The PDK used here is IHP SG13G2 with a modified .lib file: the timing, capacitance and power values were changed, while the .lef, .gds and wire RC files are unchanged. All results below are for the modified .lib, and differ from what the original PDK gives.

[config.mk]
export PLATFORM = ihp-sg13g2
export DESIGN_NAME = timing_sequencer_flat
export DESIGN_NICKNAME = d
export VERILOG_FILES = /design/src/rtl/timing_sequencer_if.sv /design/src/rtl/timing_sequencer.sv /design/src/flat_wrapper.sv
export SDC_FILE = /design/constraint.sdc
export NUM_CORES = 1
export LEC_CHECK = 0
export BUFFER_PORTS_ARGS = -buffer_cell sg13g2_buf_2
export CAP_MARGIN = 20
export CORE_ASPECT_RATIO = 1.4
export CORE_MARGIN = 20
export CORE_UTILIZATION = 35
export DETAILED_ROUTE_END_ITERATION = 8
export LIB_FILES = /design/modified/sg13g2_stdcell_typ_1p20V_25C.lib
export PLACE_DENSITY = 0.57
export SLEW_MARGIN = 20
export SYNTH_ARGS = -nofsm -noshare
export SYNTH_HDL_FRONTEND = slang
export SYNTH_SLANG_ARGS = --single-unit
[constraint.sdc]
create_clock -name clk -period 4.94 [get_ports clk]
set_input_delay 0.988 -clock clk [delete_from_list [all_inputs] [get_ports clk]]
set_output_delay 0.988 -clock clk [all_outputs]
set_load 0.02 [all_outputs]
[src/rtl/timing_sequencer_if.sv]
`default_nettype none
// ---------------------------------------------------------------------------
// timing_sequencer_if : control inputs and timing/decode outputs of the sequencer
// Revision 1.0
// ---------------------------------------------------------------------------
interface timing_sequencer_if #(
  parameter int NUM_T = 6,
  parameter int CNT_W = 16
);
  logic             start;
  logic             halt;
  logic             sc_clr;
  logic [15:0]      ir;
  logic [NUM_T-1:0] T;
  logic [7:0]       D;
  logic             I;
  logic             S;
  logic             timeout_err;
  logic [CNT_W-1:0] instr_cnt;

  modport master (
    output start, halt, sc_clr, ir,
    input  T, D, I, S, timeout_err, instr_cnt
  );

  modport slave (
    input  start, halt, sc_clr, ir,
    output T, D, I, S, timeout_err, instr_cnt
  );
endinterface
`default_nettype wire

[src/rtl/timing_sequencer.sv]
`default_nettype none
// ---------------------------------------------------------------------------
// timing_sequencer : sequence counter, run flip-flop, opcode decode, instr count
// Revision 1.0
// ---------------------------------------------------------------------------
module timing_sequencer #(
  parameter int NUM_T = 6,
  parameter int CNT_W = 16
) (
  input  wire                  clk,
  input  wire                  rst,
  timing_sequencer_if.slave    bus
);

  localparam int         SC_W      = (NUM_T > 1) ? $clog2(NUM_T) : 1;
  localparam [SC_W-1:0]  c_SC_LAST = SC_W'(NUM_T - 1);
  localparam [SC_W-1:0]  c_SC_T2   = SC_W'(2);

  logic [SC_W-1:0]  sc_q,   sc_d;
  logic             run_q,  run_d;
  logic [7:0]       op_q,   op_d;
  logic             ind_q,  ind_d;
  logic             tout_q, tout_d;
  logic [CNT_W-1:0] cnt_q,  cnt_d;

  // Address bits are not part of the decode.
  logic w_ir_unused;
  assign w_ir_unused = ^bus.ir[11:0];

  always_comb begin
    sc_d   = sc_q;
    run_d  = run_q;
    op_d   = op_q;
    ind_d  = ind_q;
    tout_d = 1'b0;
    cnt_d  = cnt_q;
    if (bus.halt && run_q) begin
      run_d = 1'b0;
      sc_d  = '0;
    end else if (bus.start && !bus.halt && !run_q) begin
      run_d = 1'b1;
      sc_d  = '0;
    end else if (run_q) begin
      // Opcode capture at the end of T2 is independent of sc_clr.
      if (sc_q == c_SC_T2) begin
        op_d  = 8'b1 << bus.ir[14:12];
        ind_d = bus.ir[15];
      end
      if (bus.sc_clr) begin
        sc_d  = '0;
        cnt_d = cnt_q + 1'b1;
      end else if (sc_q == c_SC_LAST) begin
        sc_d   = '0;
        tout_d = 1'b1;
      end else begin
        sc_d = sc_q + 1'b1;
      end
    end
  end

  always_ff @(posedge clk or posedge rst) begin
    if (rst) begin
      sc_q   <= '0;
      run_q  <= 1'b0;
      op_q   <= 8'h00;
      ind_q  <= 1'b0;
      tout_q <= 1'b0;
      cnt_q  <= '0;
    end else begin
      sc_q   <= sc_d;
      run_q  <= run_d;
      op_q   <= op_d;
      ind_q  <= ind_d;
      tout_q <= tout_d;
      cnt_q  <= cnt_d;
    end
  end

  for (genvar k = 0; k < NUM_T; k++) begin : g_tdec
    assign bus.T[k] = run_q && (sc_q == SC_W'(k));
  end

  assign bus.D           = op_q;
  assign bus.I           = ind_q;
  assign bus.S           = run_q;
  assign bus.timeout_err = tout_q;
  assign bus.instr_cnt   = cnt_q;

endmodule
`default_nettype wire
[src/flat_wrapper.sv]
// flat-port wrapper written by rule: the top's interface ports become plain ports
module timing_sequencer_flat 
#(
  parameter int NUM_T = 6,
  parameter int CNT_W = 16
)
  (clk, rst, bus_start, bus_halt, bus_sc_clr, bus_ir, bus_T, bus_D, bus_I, bus_S, bus_timeout_err, bus_instr_cnt);
  timing_sequencer_if #(.NUM_T(NUM_T), .CNT_W(CNT_W)) bus_i ();
  input  wire clk;
  input  wire rst;
  input wire logic [$bits(bus_i.start)-1:0] bus_start;
  input wire logic [$bits(bus_i.halt)-1:0] bus_halt;
  input wire logic [$bits(bus_i.sc_clr)-1:0] bus_sc_clr;
  input wire logic [$bits(bus_i.ir)-1:0] bus_ir;
  output wire logic [$bits(bus_i.T)-1:0] bus_T;
  output wire logic [$bits(bus_i.D)-1:0] bus_D;
  output wire logic [$bits(bus_i.I)-1:0] bus_I;
  output wire logic [$bits(bus_i.S)-1:0] bus_S;
  output wire logic [$bits(bus_i.timeout_err)-1:0] bus_timeout_err;
  output wire logic [$bits(bus_i.instr_cnt)-1:0] bus_instr_cnt;
  assign bus_i.start = bus_start;
  assign bus_i.halt = bus_halt;
  assign bus_i.sc_clr = bus_sc_clr;
  assign bus_i.ir = bus_ir;
  assign bus_T = bus_i.T;
  assign bus_D = bus_i.D;
  assign bus_I = bus_i.I;
  assign bus_S = bus_i.S;
  assign bus_timeout_err = bus_i.timeout_err;
  assign bus_instr_cnt = bus_i.instr_cnt;
  timing_sequencer #(.NUM_T(NUM_T), .CNT_W(CNT_W)) u_core (.clk(clk), .rst(rst), .bus(bus_i));
endmodule
[ihp-sg13g2_excerpts/config.mk]
# Some lines of ihp-sg13g2/config.mk
# A value set with ?= is a default, which the design's own settings replace.
export DONT_USE_CELLS += \
sg13g2_lgcp_1 \
sg13g2_sighold \
sg13g2_slgcp_1 \
sg13g2_dfrbp_2
export MIN_ROUTING_LAYER    ?= Metal2
export MAX_ROUTING_LAYER    ?= Metal5
[ihp-sg13g2_excerpts/tech.lef]
# Some lines of ihp-sg13g2/lef/sg13g2_tech.lef
LAYER Metal2
  TYPE ROUTING ;
  DIRECTION VERTICAL ;
  PITCH 0.48 ;
  WIDTH 0.20 ;
END Metal2
LAYER Metal3
  TYPE ROUTING ;
  DIRECTION HORIZONTAL ;
  PITCH 0.42 ;
  WIDTH 0.20 ;
END Metal3
LAYER Metal4
  TYPE ROUTING ;
  DIRECTION VERTICAL ;
  PITCH 0.48 ;
  WIDTH 0.20 ;
END Metal4
LAYER Metal5
  TYPE ROUTING ;
  DIRECTION HORIZONTAL ;
  PITCH 0.42 ;
  WIDTH 0.20 ;
END Metal5
# Some lines of ihp-sg13g2/lef/sg13g2_stdcell.lef
SITE CoreSite
  CLASS CORE ;
  SIZE 0.48 BY 3.78 ;
END CoreSite
[ihp-sg13g2_excerpts/setRC.tcl]
# Some lines of ihp-sg13g2/setRC.tcl
# Resistance in kohm and capacitance in pF, per um of wire. Final timing uses extracted values instead.
set_layer_rc -layer Metal2 -resistance 2.53519E-03 -capacitance 1.69121E-04
set_layer_rc -layer Metal3 -resistance 1.54329E-03 -capacitance 1.82832E-04
set_layer_rc -layer Metal4 -resistance 6.31424E-04 -capacitance 1.66454E-04
set_layer_rc -layer Metal5 -resistance 6.84051E-04 -capacitance 8.57431E-05
set_wire_rc -signal -resistance 2.07259E-03 -capacitance 1.73072E-04
set_wire_rc -clock -resistance 2.48603E-03 -capacitance 1.44812E-04
[ihp-sg13g2_excerpts/modified/cells.lib]
/* modified .lib (not the original values) */
/* Excerpt of the modified library that the flow read. Cells: for some kinds of gate, the type with
   the most total area after synthesis (run 1). It also covers part of the worst setup path after
   layout (run 1). Some of that path's arcs have their delay table, with only the index points near
   the path's slews and loads. Of an arc's conditions, only those that set its delay on the path are
   kept. The other tables are samples, cut to their first index points. Everything else is left out.
   */
/* /design/modified/sg13g2_stdcell_typ_1p20V_25C.lib (modified) */
library (sg13g2_stdcell_typ_1p20V_25C) {
  delay_model : table_lookup;
  capacitive_load_unit (1,pf);
  leakage_power_unit : "1pW";
  time_unit : "1ns";
  voltage_unit : "1V";
  input_threshold_pct_fall : 50;
  input_threshold_pct_rise : 50;
  nom_voltage : 1.2;
  output_threshold_pct_fall : 50;
  output_threshold_pct_rise : 50;
  slew_lower_threshold_pct_fall : 20;
  slew_lower_threshold_pct_rise : 20;
  slew_upper_threshold_pct_fall : 80;
  slew_upper_threshold_pct_rise : 80;
  power_lut_template (POWER_7x7ds1) {
    variable_1 : input_transition_time;
    variable_2 : total_output_net_capacitance;
  }
  lu_table_template (TIMING_DELAY_7x7ds1) {
    variable_1 : input_net_transition;
    variable_2 : total_output_net_capacitance;
  }
  power_lut_template (passive_POWER_7x1ds1) {
    variable_1 : input_transition_time;
  }
  cell (sg13g2_a21o_1) {
    area : 12.7008;
    cell_leakage_power : 158.296;
    pin (X) {
      direction : "output";
      function : "((A1*A2)+B1)";
      max_capacitance : 0.3;
      timing () {
        related_pin : "A1";
        timing_sense : positive_unate;
        timing_type : combinational;
        cell_rise (TIMING_DELAY_7x7ds1) {
          index_1 ("0.0186, 0.0966, 0.174");
          index_2 ("0.001, 0.0234");
          values ( \
            "0.15023, 0.281716", \
            "0.216956, 0.348674", \
            "0.264245, 0.398051" \
          );
        }
      }
      internal_power () {
        related_pin : "B1";
        rise_power (POWER_7x7ds1) {
          index_1 ("0.0186, 0.0966");
          index_2 ("0.001, 0.0234");
          values ( \
            "0.00429884, 0.00458507", \
            "0.00405395, 0.00429687" \
          );
        }
      }
    }
    pin (A1) {
      direction : "input";
      capacitance : 0.00203818;
      rise_capacitance : 0.00203248;
      fall_capacitance : 0.00204389;
    }
    pin (A2) {
      direction : "input";
      capacitance : 0.00210551;
      rise_capacitance : 0.00213854;
      fall_capacitance : 0.00207246;
    }
    pin (B1) {
      direction : "input";
      capacitance : 0.00197372;
      rise_capacitance : 0.00202197;
      fall_capacitance : 0.00192548;
    }
  }
  cell (sg13g2_and3_1) {
    area : 12.7008;
    cell_leakage_power : 164.261;
    pin (X) {
      direction : "output";
      function : "(A*B*C)";
      max_capacitance : 0.3;
      timing () {
        related_pin : "A";
        timing_sense : positive_unate;
        timing_type : combinational;
        cell_rise (TIMING_DELAY_7x7ds1) {
          index_1 ("0.0186, 0.0966");
          index_2 ("0.001, 0.0234, 0.039");
          values ( \
            "0.132154, 0.243297, 0.307922", \
            "0.178899, 0.290792, 0.355841" \
          );
        }
      }
    }
    pin (A) {
      direction : "input";
      capacitance : 0.00200322;
      rise_capacitance : 0.00199759;
      fall_capacitance : 0.00200884;
    }
    pin (B) {
      direction : "input";
      capacitance : 0.00198638;
      rise_capacitance : 0.00201966;
      fall_capacitance : 0.00195311;
    }
    pin (C) {
      direction : "input";
      capacitance : 0.00199276;
      rise_capacitance : 0.00203552;
      fall_capacitance : 0.00195;
    }
  }
  cell (sg13g2_buf_1) {
    area : 7.2576;
    cell_leakage_power : 123.555;
    pin (X) {
      direction : "output";
      function : "A";
      max_capacitance : 0.3;
      timing () {
        related_pin : "A";
        timing_sense : positive_unate;
        timing_type : combinational;
        cell_rise (TIMING_DELAY_7x7ds1) {
          index_1 ("0.174, 0.3294");
          index_2 ("0.0234, 0.039");
          values ( \
            "0.206643, 0.259355", \
            "0.245272, 0.297885" \
          );
        }
      }
    }
    pin (A) {
      direction : "input";
      capacitance : 0.00233129;
      rise_capacitance : 0.00236151;
      fall_capacitance : 0.00230107;
    }
  }
  cell (sg13g2_buf_2) {
    area : 9.072;
    pin (X) {
      direction : "output";
      function : "A";
      max_capacitance : 0.6;
      timing () {
        related_pin : "A";
        timing_sense : positive_unate;
        timing_type : combinational;
        cell_fall (TIMING_DELAY_7x7ds1) {
          index_1 ("0.0186, 0.0966, 0.174");
          index_2 ("0.001, 0.0468, 0.078");
          values ( \
            "0.0738677, 0.148307, 0.190824", \
            "0.117768, 0.19378, 0.2364", \
            "0.14663, 0.224947, 0.267752" \
          );
        }
      }
    }
    pin (A) {
      direction : "input";
      capacitance : 0.00269784;
      rise_capacitance : 0.00274289;
      fall_capacitance : 0.00265279;
    }
  }
  cell (sg13g2_dfrbpq_1) {
    area : 48.9888;
    cell_leakage_power : 699.407;
    pin (Q) {
      direction : "output";
      function : "IQ";
      max_capacitance : 0.3;
      timing () {
        related_pin : "CLK";
        timing_sense : non_unate;
        timing_type : rising_edge;
        cell_rise (TIMING_DELAY_7x7ds1) {
          index_1 ("0.0186, 0.0966");
          index_2 ("0.001, 0.0234");
          values ( \
            "0.156312, 0.221556", \
            "0.193883, 0.259702" \
          );
        }
      }
    }
    pin (CLK) {
      direction : "input";
      capacitance : 0.00315744;
      rise_capacitance : 0.00338506;
      fall_capacitance : 0.00289187;
      internal_power () {
        rise_power (passive_POWER_7x1ds1) {
          index_1 ("0.0186, 0.0966, 0.174");
          values ( \
            "0.00817463, 0.00788877, 0.00790831" \
          );
        }
      }
    }
    pin (D) {
      direction : "input";
      capacitance : 0.00161837;
      rise_capacitance : 0.00160686;
      fall_capacitance : 0.00162988;
    }
    pin (RESET_B) {
      direction : "input";
      capacitance : 0.00579879;
      rise_capacitance : 0.00581011;
      fall_capacitance : 0.00578935;
    }
    ff (IQ,IQN) {
      clear : "RESET_B'";
      clocked_on : "CLK";
      next_state : "D";
    }
  }
  cell (sg13g2_inv_1) {
    area : 5.4432;
    cell_leakage_power : 55.4428;
    pin (Y) {
      direction : "output";
      function : "!(A)";
      max_capacitance : 0.3;
      timing () {
        related_pin : "A";
        timing_sense : negative_unate;
        timing_type : combinational;
        cell_rise (TIMING_DELAY_7x7ds1) {
          index_1 ("0.0186, 0.0966, 0.174");
          index_2 ("0.001, 0.0234, 0.039");
          values ( \
            "0.0248833, 0.102725, 0.155046", \
            "0.0481984, 0.154129, 0.208534", \
            "0.0598458, 0.194846, 0.255597" \
          );
        }
      }
    }
    pin (A) {
      direction : "input";
      capacitance : 0.00255203;
      rise_capacitance : 0.00259809;
      fall_capacitance : 0.00250598;
    }
  }
  cell (sg13g2_mux2_1) {
    area : 18.144;
    cell_leakage_power : 445.874;
    pin (X) {
      direction : "output";
      function : "(!S*A0)+(S*A1)";
      max_capacitance : 0.3;
      timing () {
        related_pin : "A0";
        timing_sense : positive_unate;
        timing_type : combinational;
        cell_rise (TIMING_DELAY_7x7ds1) {
          index_1 ("0.0186, 0.0966, 0.174");
          index_2 ("0.001, 0.0234, 0.039");
          values ( \
            "0.129863, 0.245946, 0.318912", \
            "0.188239, 0.304869, 0.377993", \
            "0.227963, 0.346061, 0.41942" \
          );
        }
      }
    }
    pin (A0) {
      direction : "input";
      capacitance : 0.00266933;
      rise_capacitance : 0.00271009;
      fall_capacitance : 0.00262856;
    }
    pin (A1) {
      direction : "input";
      capacitance : 0.00276923;
      rise_capacitance : 0.00280982;
      fall_capacitance : 0.00272863;
    }
    pin (S) {
      direction : "input";
      capacitance : 0.0048483;
      rise_capacitance : 0.00489273;
      fall_capacitance : 0.00480387;
    }
  }
  cell (sg13g2_nand2_1) {
    area : 7.2576;
    cell_leakage_power : 129.993;
    pin (Y) {
      direction : "output";
      function : "!(A*B)";
      max_capacitance : 0.3;
    }
    pin (A) {
      direction : "input";
      capacitance : 0.00242418;
      rise_capacitance : 0.00245922;
      fall_capacitance : 0.00238914;
    }
    pin (B) {
      direction : "input";
      capacitance : 0.00250162;
      rise_capacitance : 0.00260067;
      fall_capacitance : 0.00240257;
    }
  }
  cell (sg13g2_nand3b_1) {
    area : 12.7008;
    pin (Y) {
      direction : "output";
      function : "!(!A_N*B*C)";
      max_capacitance : 0.3;
      timing () {
        related_pin : "A_N";
        timing_sense : positive_unate;
        timing_type : combinational;
        cell_fall (TIMING_DELAY_7x7ds1) {
          index_1 ("0.0186, 0.0966");
          index_2 ("0.0234, 0.039, 0.0648");
          values ( \
            "0.378881, 0.544059, 0.816859", \
            "0.434777, 0.600428, 0.873691" \
          );
        }
      }
    }
    pin (A_N) {
      direction : "input";
      capacitance : 0.00186695;
      rise_capacitance : 0.00189212;
      fall_capacitance : 0.00184178;
    }
    pin (B) {
      direction : "input";
      capacitance : 0.0024974;
      rise_capacitance : 0.00258618;
      fall_capacitance : 0.0024086;
    }
    pin (C) {
      direction : "input";
      capacitance : 0.00251147;
      rise_capacitance : 0.00261337;
      fall_capacitance : 0.00240957;
    }
  }
  cell (sg13g2_nand4_1) {
    area : 10.8864;
    pin (Y) {
      direction : "output";
      function : "!(A*B*C*D)";
      max_capacitance : 0.3;
      timing () {
        related_pin : "C";
        timing_sense : negative_unate;
        timing_type : combinational;
        cell_fall (TIMING_DELAY_7x7ds1) {
          index_1 ("0.0966, 0.174");
          index_2 ("0.001, 0.0234, 0.039");
          values ( \
            "0.185567, 0.508171, 0.725746", \
            "0.217291, 0.554311, 0.773115" \
          );
        }
      }
    }
    pin (A) {
      direction : "input";
      capacitance : 0.00241167;
      rise_capacitance : 0.00243807;
      fall_capacitance : 0.00238525;
    }
    pin (B) {
      direction : "input";
      capacitance : 0.00252869;
      rise_capacitance : 0.00260986;
      fall_capacitance : 0.0024475;
    }
    pin (C) {
      direction : "input";
      capacitance : 0.00254442;
      rise_capacitance : 0.00263627;
      fall_capacitance : 0.00245256;
    }
    pin (D) {
      direction : "input";
      capacitance : 0.00251945;
      rise_capacitance : 0.00262187;
      fall_capacitance : 0.00241703;
    }
  }
  cell (sg13g2_nor4_1) {
    area : 10.8864;
    cell_leakage_power : 89.7856;
    pin (Y) {
      direction : "output";
      function : "!(A+B+C+D)";
      max_capacitance : 0.3;
    }
    pin (A) {
      direction : "input";
      capacitance : 0.00244913;
      rise_capacitance : 0.00242097;
      fall_capacitance : 0.00247729;
    }
    pin (B) {
      direction : "input";
      capacitance : 0.00246246;
      rise_capacitance : 0.00245497;
      fall_capacitance : 0.00246994;
    }
    pin (C) {
      direction : "input";
      capacitance : 0.00243731;
      rise_capacitance : 0.00244866;
      fall_capacitance : 0.00242595;
    }
    pin (D) {
      direction : "input";
      capacitance : 0.00232272;
      rise_capacitance : 0.00239806;
      fall_capacitance : 0.0022474;
    }
  }
  cell (sg13g2_nor4_2) {
    area : 21.7728;
    pin (Y) {
      direction : "output";
      function : "!(A+B+C+D)";
      max_capacitance : 0.6;
      timing () {
        related_pin : "A";
        timing_sense : negative_unate;
        timing_type : combinational;
        cell_rise (TIMING_DELAY_7x7ds1) {
          index_1 ("0.174, 0.3294, 0.6408");
          index_2 ("0.001, 0.0468");
          values ( \
            "0.206974, 0.582733", \
            "0.237515, 0.629065", \
            "0.273019, 0.706929" \
          );
        }
      }
    }
    pin (A) {
      direction : "input";
      capacitance : 0.00472228;
      rise_capacitance : 0.00466773;
      fall_capacitance : 0.00477683;
    }
    pin (B) {
      direction : "input";
      capacitance : 0.00468807;
      rise_capacitance : 0.00467384;
      fall_capacitance : 0.00470229;
    }
    pin (C) {
      direction : "input";
      capacitance : 0.00465109;
      rise_capacitance : 0.00467412;
      fall_capacitance : 0.00462806;
    }
    pin (D) {
      direction : "input";
      capacitance : 0.00453786;
      rise_capacitance : 0.00468932;
      fall_capacitance : 0.00438639;
    }
  }
  cell (sg13g2_o21ai_1) {
    area : 9.072;
    cell_leakage_power : 230.485;
    pin (Y) {
      direction : "output";
      function : "!((A1+A2)*B1)";
      max_capacitance : 0.3;
      timing () {
        related_pin : "A1";
        timing_sense : negative_unate;
        timing_type : combinational;
        cell_rise (TIMING_DELAY_7x7ds1) {
          index_1 ("0.0186, 0.0966, 0.174");
          index_2 ("0.001, 0.0234, 0.039");
          values ( \
            "0.0761993, 0.254935, 0.377322", \
            "0.108697, 0.291876, 0.414586", \
            "0.129828, 0.323492, 0.446651" \
          );
        }
      }
    }
    pin (A1) {
      direction : "input";
      capacitance : 0.00296696;
      rise_capacitance : 0.00304848;
      fall_capacitance : 0.00288545;
    }
    pin (A2) {
      direction : "input";
      capacitance : 0.00293973;
      rise_capacitance : 0.00310424;
      fall_capacitance : 0.00277522;
    }
    pin (B1) {
      direction : "input";
      capacitance : 0.00282447;
      rise_capacitance : 0.00290367;
      fall_capacitance : 0.00274528;
    }
  }
  cell (sg13g2_or4_1) {
    area : 14.5152;
    cell_leakage_power : 131.556;
    pin (X) {
      direction : "output";
      function : "(A+B+C+D)";
      max_capacitance : 0.3;
      timing () {
        related_pin : "A";
        timing_sense : positive_unate;
        timing_type : combinational;
        cell_rise (TIMING_DELAY_7x7ds1) {
          index_1 ("0.0186, 0.0966, 0.174");
          index_2 ("0.001, 0.0234");
          values ( \
            "0.087815, 0.178348", \
            "0.143819, 0.234153", \
            "0.182519, 0.274459" \
          );
        }
      }
    }
    pin (A) {
      direction : "input";
      capacitance : 0.00269136;
      rise_capacitance : 0.00270506;
      fall_capacitance : 0.00267767;
    }
    pin (B) {
      direction : "input";
      capacitance : 0.00259704;
      rise_capacitance : 0.00263354;
      fall_capacitance : 0.00256054;
    }
    pin (C) {
      direction : "input";
      capacitance : 0.00256297;
      rise_capacitance : 0.00261598;
      fall_capacitance : 0.00250996;
    }
    pin (D) {
      direction : "input";
      capacitance : 0.00247758;
      rise_capacitance : 0.00258603;
      fall_capacitance : 0.00236913;
    }
  }
  cell (sg13g2_xnor2_1) {
    area : 14.5152;
    cell_leakage_power : 288.255;
    pin (Y) {
      direction : "output";
      function : "!(A^B)";
      max_capacitance : 0.3;
      timing () {
        related_pin : "B";
        timing_sense : positive_unate;
        timing_type : combinational;
        when : "A";
        cell_fall (TIMING_DELAY_7x7ds1) {
          index_1 ("0.174, 0.3294");
          index_2 ("0.001, 0.0234, 0.039");
          values ( \
            "0.180885, 0.318374, 0.410913", \
            "0.224105, 0.36542, 0.457723" \
          );
        }
      }
      internal_power () {
        related_pin : "B";
        rise_power (POWER_7x7ds1) {
          index_1 ("0.0186, 0.0966, 0.174");
          index_2 ("0.001, 0.0234, 0.039");
          values ( \
            "0.00509098, 0.00506982, 0.00495432", \
            "0.00487518, 0.00497608, 0.00495156", \
            "0.00487875, 0.004985, 0.0049498" \
          );
        }
      }
    }
    pin (A) {
      direction : "input";
      capacitance : 0.00607153;
      rise_capacitance : 0.00610738;
      fall_capacitance : 0.00603569;
    }
    pin (B) {
      direction : "input";
      capacitance : 0.00549537;
      rise_capacitance : 0.00551838;
      fall_capacitance : 0.00547237;
    }
  }
}
(results with the modified .lib)
== The excerpt's cells in the synthesized netlist (run 1) ==
{| class="wikitable"
|+ Instances and area
! cell !! number !! area (µm²)
|-
| dfrbpq_1 || 30 || 1469.7
|-
| xnor2_1 || 12 || 174.2
|-
| a21o_1 || 8 || 101.6
|-
| nand2_1 || 14 || 101.6
|-
| nor4_1 || 8 || 87.1
|-
| inv_1 || 8 || 43.5
|-
| o21ai_1 || 3 || 27.2
|-
| and3_1 || 2 || 25.4
|-
| nand4_1 || 2 || 21.8
|-
| nor4_2 || 1 || 21.8
|-
| mux2_1 || 1 || 18.1
|-
| buf_1 || 2 || 14.5
|-
| or4_1 || 1 || 14.5
|-
| nand3b_1 || 1 || 12.7
|-
| other types (9) || 28 || 275.8
|-
| all cells || 121 || 2409.5
|}

== Cell delays on the worst setup path of the routed design (run 1) ==
With extracted wires. A load is pins plus wire; the timer also models wire resistance, so a delay can differ from the table's value at that load.

* Path kind: input -> register
* Input arrival: 0.9880 ns

{| class="wikitable"
|+ Arcs
! cell !! pins !! transitions !! input wire delay (ns) !! input transition (ns) !! fanout !! output load (pF) !! cell delay (ns)
|-
| buf_2 || A to X || fall to fall || 0.0000 || 0.0001 || 5 || 0.0172 || 0.0896
|-
| nand3b_1 || A_N to Y || fall to fall || 0.0002 || 0.0456 || 5 || 0.0252 || 0.4167
|-
| nor4_2 || A to Y || fall to rise || 0.0005 || 0.4022 || 4 || 0.0145 || 0.3641
|-
| buf_1 || A to X || rise to rise || 0.0001 || 0.2628 || 6 || 0.0267 || 0.2396
|-
| nand4_1 || C to Y || rise to fall || 0.0004 || 0.1404 || 1 || 0.0061 || 0.2782
|-
| xnor2_1 || B to Y || fall to fall || 0.0000 || 0.2007 || 1 || 0.0029 || 0.2001
|}

* Data arrival time: 2.5776 ns
* Required time: 5.0884 ns
* Slack: 2.5108 ns

(results with the modified .lib)
==> impl_metrics.yaml, run 1 <==
timing:
  fmax_mhz: 412
  skew_ns: 0.00261
  fin_setup_tns_ns: 0
  fin_crit_ns: 2.43
  drv_fanout: 0
  maxSlewViolCount: 0
  grt_setup_unrepaired: "no"
  finalCritPeriodShare_pct: 49.2
  hold_viol: 0
  tightest_slew_ns: 0.402
  relSlewSlack_pct: 84.0
  finalSetupViolCount: 0
  fin_ws_ns: 2.51
yosys:
  synth-seq-cells: 30
  syn-num-nets: 142
  yosysUniqueCellTypes: 23
  netlist_instances: 121
  synthesis.area_sq_um: 2410
  yosys_warnings: 1
  syn_avg_cell_area_sq_um: 19.9
  yosys.area.top_type_share_pct: 61.0
  yosys-top-cells-area: "dfrbpq_1 (61%), xnor2_1 (7.2%), nand2_1 (4.2%)"
  yosys.area.top_type: "dfrbpq_1"
  yosysSeqAreaShare_pct: 61.0
clock_network:
  cts_resized: 0
  clk_root_buffer_cell: "buf_4"
  cts_buffer_depth: 2
  cts_tree: "built"
  clock_latency_ns: 0.27
  cts_buffers: 9
  path_clk_slew_ns: 0.05
  cts_setup_buffers: 0
  h-tree-depth: 3
  clock_sinks: 30
  hold_buffers: 0
cells_and_area:
  synthToLayoutAreaGrowth_pct: 23.0
  final_cells: 177
  final_nets: 198
  drive_above_1_share_pct: 29.9
  antenna_cells: 0
power_and_ir_drop:
  seqPwrFrac_pct: 57.8
  powerDensity_nw_per_um2: 159
  p_clk_share_pct: 32.6
  p_leak_nw: 312
  netSwitchingPower_mw: 0.0985
  p_int_mw: 0.373
  combPwrFrac_pct: 9.7
  switching_share_pct: 20.9
  p_total_mw: 0.472
  peakVddDrop_v: 0.00103
critical_path:
  worst_ep_arrival_time_ns: 2.58
  critical_path_class: "in2reg"
  crit_path_start_kind: "input port"
  end_kind: "flop"
  crit_chain: "buf_2 > nand3b_1 > nor4_2 > buf_1 > nand4_1 > xnor2_1"
  crit_path_max_incr_delay_ns: 0.42
  cp_max_fo: 6
  critical_path_required_ns: 5.09
  cp_slowest_cell: "nand3b_1"
  r2r-start: "u_core.bus.S$_DFFE_PP0P_"
  worstSetupStartpoint: "bus_halt"
grt:
  grtUsagemetal3_pct: 6.38
  use_metal4_pct: 0
  grt_use_total_pct: 4.29
  overflow: 0
  grt_first_pass_wirelength_um: 6790
  antenna_found_initial: 0
  metal2_usage_pct: 11.4
  top_usage_layer: "Metal2"
  grt_max_degree: 9
  grt_pass1_vias: 1043
route:
  drtIter0Drc: 114
  post-route-drc-count: 0
  wl_per_cell_um: 24.6
  ant_nets: 0
  viasPerCell: 5.67
  wl_metal2_um: 2530
  wl_metal4_um: 33
  routed-via-count: 1004
  wl_um: 4350
  dr_wl_metal3_um: 1790
  firstDrtPassIters: 4
placement:
  dp.cells: 166
  gp_congestion: 0.553
  port_buffers: 41
  dp.final_hpwl_um: 3470
  place_ws_ns: 2.21
floorplan:
  start_util_pct: 36.6
  placementRows: 25
  die_area_sq_um: 15200
  core_sq_um: 6580
  num_tap_cells: 0
  io_pins: 54
  die-height_um: 138
  die_w_um: 110
outcome:
  outcome: "finished, final reports clean"
worst_hold_path:
  worstHoldStart: "u_core.bus.instr_cnt[15]$_DFFE_PP0P_"
  hold_class: "reg2reg"
job:
  drv_cap: 0
-- power groups by stage --
| stage | logic (mW) | registers [mW] | clock network [mW] |
|---|---|---|---|
| after floorplan | 0.0133 | 0.283 | 0 |
| final | 0.0455 | 0.273 | 0.154 |
| after detailed placement | 0.0464 | 0.276 | 0 |
| after global placement | 0.0462 | 0.274 | 0 |
| after CTS | 0.0466 | 0.273 | 0.158 |
| after global routing | 0.0497 | 0.274 | 0.168 |
-- area by class of cell --
class	instances	area [sq um]
fillers	412	3610
flip-flops and latches	30	1470
multi-input cells	80	867
repair buffers	48	423
clock buffers	11	160
inverters	8	43.5
-- routing by layer --
layer | vias up | share of wire (%)
Metal1 | 553 | -
Metal3 | 11 | 41
Metal5 | - | 0
Metal2 | 440 | 58
Metal4 | 0 | 0.76
-- cells in the mapped netlist (all sizes together) --
cell and number:
xnor2 12, nor2 6, and3 2, and4 1, nand3 7, nor4 9, nand3b 1, buf 3
nand2 14, nor3 5, o21ai 3, a21oi 1, or4 1, dfrbpq 30, or2 1, xor2 4
mux2 1, inv 8, nand2b 2, a21o 8, nand4 2
-- cell families (layout without fill, tap and decap cells) --
group | Yosys count | after routing | share of synthesized area [%]
AO/OA/AOI/OAI | 12 | 12 | 5.72
XOR/XNOR | 16 | 16 | 9.64
AND/OR/NAND/NOR | 51 | 51 | 19.9
buffers and inverters | 11 | 67 | 3.01
multiplexers | 1 | 1 | 0.753
flip-flops | 30 | 30 | 61.0
-- final timing paths --
path / endpoint / slack [ns] / cells after the start
max in group asynchronous: u_core.bus.D[0]$_DFFE_PP0P_ / 3.18 / 4
worst min-delay path: u_core.bus.instr_cnt[15]$_DFFE_PP0P_ / 0.32 / 1
worst max register to register: u_core.bus.instr_cnt[12]$_DFFE_PP0P_ / 3.07 / 5
min in group asynchronous: u_core.bus.instr_cnt[11]$_DFFE_PP0P_ / 1.04 / 2
worst max-delay path: u_core.bus.instr_cnt[12]$_DFFE_PP0P_ / 2.51 / 6
worst min register to register: u_core.bus.instr_cnt[15]$_DFFE_PP0P_ / 0.32 / 1
-- registers in the layout, indices dropped and copies added (netlist names) --
register                count
u_core.bus.I                1
u_core.bus.instr_cnt       16
u_core.sc_q                 3
u_core.bus.timeout_err      1
u_core.bus.D                8
u_core.bus.S                1
-- critical path: cells and delay by family --
| family | cells | cell delay, ns |
|---|---|---|
| buffers and inverters | 2 | 0.33 |
| xor gates and xnor gates | 1 | 0.20 |
| and+or+nand+nor | 3 | 1.06 |
-- placed cells by master (no fill, tap or decap) --
cell	instances
nor4_2	1
buf_1	7
nand3b_1	1
and4_1	1
buf_4	11
or2_1	1
nand4_1	2
nand3_1	7
o21ai_1	3
a21oi_1	1
inv_1	8
buf_2	41
nor4_1	8
nor3_1	5
xor2_1	4
xnor2_1	12
dfrbpq_1	30
nand2b_1	2
mux2_1	1
nand2_1	14
or4_1	1
and3_1	2
a21o_1	8
nor2_1	6
-- through the flow --
stage / hold WS [ns] / cell area (sq um) / util [%]
2_1_floorplan: 0.307 / 2410 / -
3_3_place_gp: 0.304 / 2800 / 42.6
3_5_place_dp: 0.308 / 2800 / 42.6
4_1_cts: 0.325 / 2960 / 45.0
5_1_grt: 0.336 / 2960 / 45.0
6_report: 0.321 / 2960 / 45.0
Power figures use the tool's default switching activity.
==> run 2: changes to the inputs <==
PLACE_DENSITY = 0.59   (was 0.57)
clock period = 2.16 ns   (was 4.94 ns; I/O delays follow)
(results with the modified .lib)
==> run 2 against run 1 <==
Cell count increased by 1.7%. Combinational power increased by 130%. Highest routed layer unchanged. Cell area increased by 0.73%. Clock power grew 130%. Die area is the same.
==> impl_metrics.yaml, run 2 (synthesized netlist as in run 1, its figures left out) <==
outcome:
  outcome: "finished, final reports clean"
cells_and_area:
  layout_common_cells: "buf_2 (41), dfrbpq_1 (30), nand2_1 (14)"
  final_area_sq_um: 2980
  final_common_cell: "buf_2"
  antenna_cells: 0
  largest_reg_flops: 16
  utilization_pct: 45.4
  synthToLayoutAreaGrowth_pct: 23.9
  num-fill-cells: 410
  final_nets: 201
  drive_above_1_share_pct: 29.4
power_and_ir_drop:
  combPwrFrac_pct: 9.8
  powerDensity_nw_per_um2: 362
  switching_share_pct: 21.0
  p_int_mw: 0.853
  seqPwrFrac_pct: 57.7
  p_clk_share_pct: 32.5
  netSwitchingPower_mw: 0.227
  p_leak_nw: 309
  peakVddDrop_v: 0.00721
clock_network:
  cts_tree: "built"
  path_clk_slew_ns: 0.05
  cts_buffers: 9
  h-tree-depth: 3
  clock_sinks: 30
  clk_root_buffer_cell: "buf_4"
  cts_resized: 0
  cts_setup_buffers: 0
  clock_latency_ns: 0.28
  cts_buffer_depth: 2
  hold_buffers: 0
critical_path:
  path_buf_inv: 1
  crit_chain: "nand3_1 > nor4_2 > buf_1 > nand4_1 > xnor2_1"
  cp_slowest_cell: "nand4_1"
  cp_num_cells: 5
  critical_path_class: "reg2reg"
  r2r-start: "u_core.bus.instr_cnt[0]$_DFFE_PP0P_"
  end_kind: "flop"
  endpoint: "u_core.bus.instr_cnt[12]$_DFFE_PP0P_"
  crit_path_max_incr_delay_ns: 0.31
  cp_max_fo: 8
  r2r_setup_slack_ns: 0.57
  timing.rr.end: "u_core.bus.instr_cnt[12]$_DFFE_PP0P_"
  worst_ep_arrival_time_ns: 1.74
  crit_path_start_kind: "flop"
  cp_top_family: "simple AND/OR/NAND/NOR gates"
  reg2reg_depth: 5
  worstSetupStartpoint: "u_core.bus.instr_cnt[0]$_DFFE_PP0P_"
  critical_path_required_ns: 2.31
grt:
  grt_use_total_pct: 4.52
  grt_max_degree: 9
  grt_first_pass_wirelength_um: 7190
  overflow: 0
  antenna_found_initial: 0
  grt_pass1_vias: 1055
timing:
  finalCritPeriodShare_pct: 73.8
  fin_setup_tns_ns: 0
  skew_ns: 0.00439
  fin_hold_ws_ns: 0.323
  finalSetupViolCount: 0
  maxSlewViolCount: 0
  fmax_mhz: 627
  drv_fanout: 0
  tightest_slew_ns: 0.309
  hold_viol: 0
  relSlewSlack_pct: 87.7
  fin_crit_ns: 1.59
  grt_setup_unrepaired: "no"
worst_hold_path:
  hold_depth: 2
  hold_class: "reg2reg"
floorplan:
  placementRows: 25
  io_pins: 54
  num_tap_cells: 0
  die_w_um: 110
  die-height_um: 138
  die_area_sq_um: 15200
  start_util_pct: 36.6
  core_sq_um: 6580
job:
  drv_cap: 0
placement:
  port_buffers: 41
  placed_area_sq_um: 2830
  dp.final_hpwl_um: 3620
  gp_congestion: 0.537
route:
  wl_per_cell_um: 25.1
  viasPerCell: 5.54
  wl_metal4_um: 31
  ant_nets: 0
  dr_wl_metal3_um: 1730
  wl_um: 4510
  post-route-drc-count: 0
  wl_metal2_um: 2750
  routed-via-count: 998
  drtIter0Drc: 73
  firstDrtPassIters: 4
==> run 2: changes by cell type in the layout (fill, tap and decap cells not counted), sizes merged <==
cell  previous run  this run
buf             59        62
==> run 2: how the worst min path moves through the flow <==
stage,startpoint,to,slack (ns)
after floorplan,u_core.sc_q[2]$_DFFE_PP0P_,u_core.bus.timeout_err$_DFF_PP0_,0.31
after global placement,u_core.bus.instr_cnt[15]$_DFFE_PP0P_,u_core.bus.instr_cnt[15]$_DFFE_PP0P_,0.30
after detailed placement,u_core.bus.D[7]$_DFFE_PP0P_,u_core.bus.D[7]$_DFFE_PP0P_,0.32
after CTS,bus_halt,u_core.bus.S$_DFFE_PP0P_,0.32
after global routing,bus_halt,u_core.bus.S$_DFFE_PP0P_,0.32
final,u_core.bus.D[7]$_DFFE_PP0P_,u_core.bus.D[7]$_DFFE_PP0P_,0.32
==> run 2: per-stage QoR <==
step	total power [mW]	std cells	setup WS, ns
after floorplan	0.678	121	0.378
after global placement	0.735	169	0.303
after detailed placement	0.742	169	0.263
after CTS	1.09	180	0.526
after global routing	1.13	180	0.395
final	1.08	180	0.566
==> run 2: final cells by class <==
| cell class | instances | area (sq um) | area share, % |
|---|---|---|---|
| clock buffers | 11 | 160 | 5.35 |
| multi-input cells | 80 | 867 | 29.1 |
| inverters | 8 | 43.5 | 1.46 |
| flip-flops and latches | 30 | 1470 | 49.2 |
| repair buffers | 51 | 445 | 14.9 |
==> run 2: metal layers <==
| layer | part of all wire [%] | global-route usage, % | vias to the layer above |
|---|---|---|---|
| Metal1 | - | - | 556 |
| Metal2 | 61 | 12.7 | 438 |
| Metal3 | 38 | 6.22 | 4 |
| Metal4 | 0.69 | 0 | 0 |
| Metal5 | 0 | 0 | - |
==> run 2: power by group through the flow <==
stage | combinational [mW] | clock [mW] | sequential [mW]
after detailed placement | 0.110 | 0 | 0.632
after CTS | 0.110 | 0.360 | 0.624
after floorplan | 0.0304 | 0 | 0.647
final | 0.106 | 0.351 | 0.623
after global routing | 0.117 | 0.383 | 0.628
after global placement | 0.107 | 0 | 0.628
==> run 2: worst register-to-register path: cells and delay by family (launching register included) <==
| kind | cells | stage delay (ns) |
|---|---|---|
| XOR/XNOR | 1 | 0.21 |
| buffers and inverters | 1 | 0.23 |
| flip-flops | 1 | 0.24 |
| AND/OR/NAND/NOR | 3 | 0.79 |
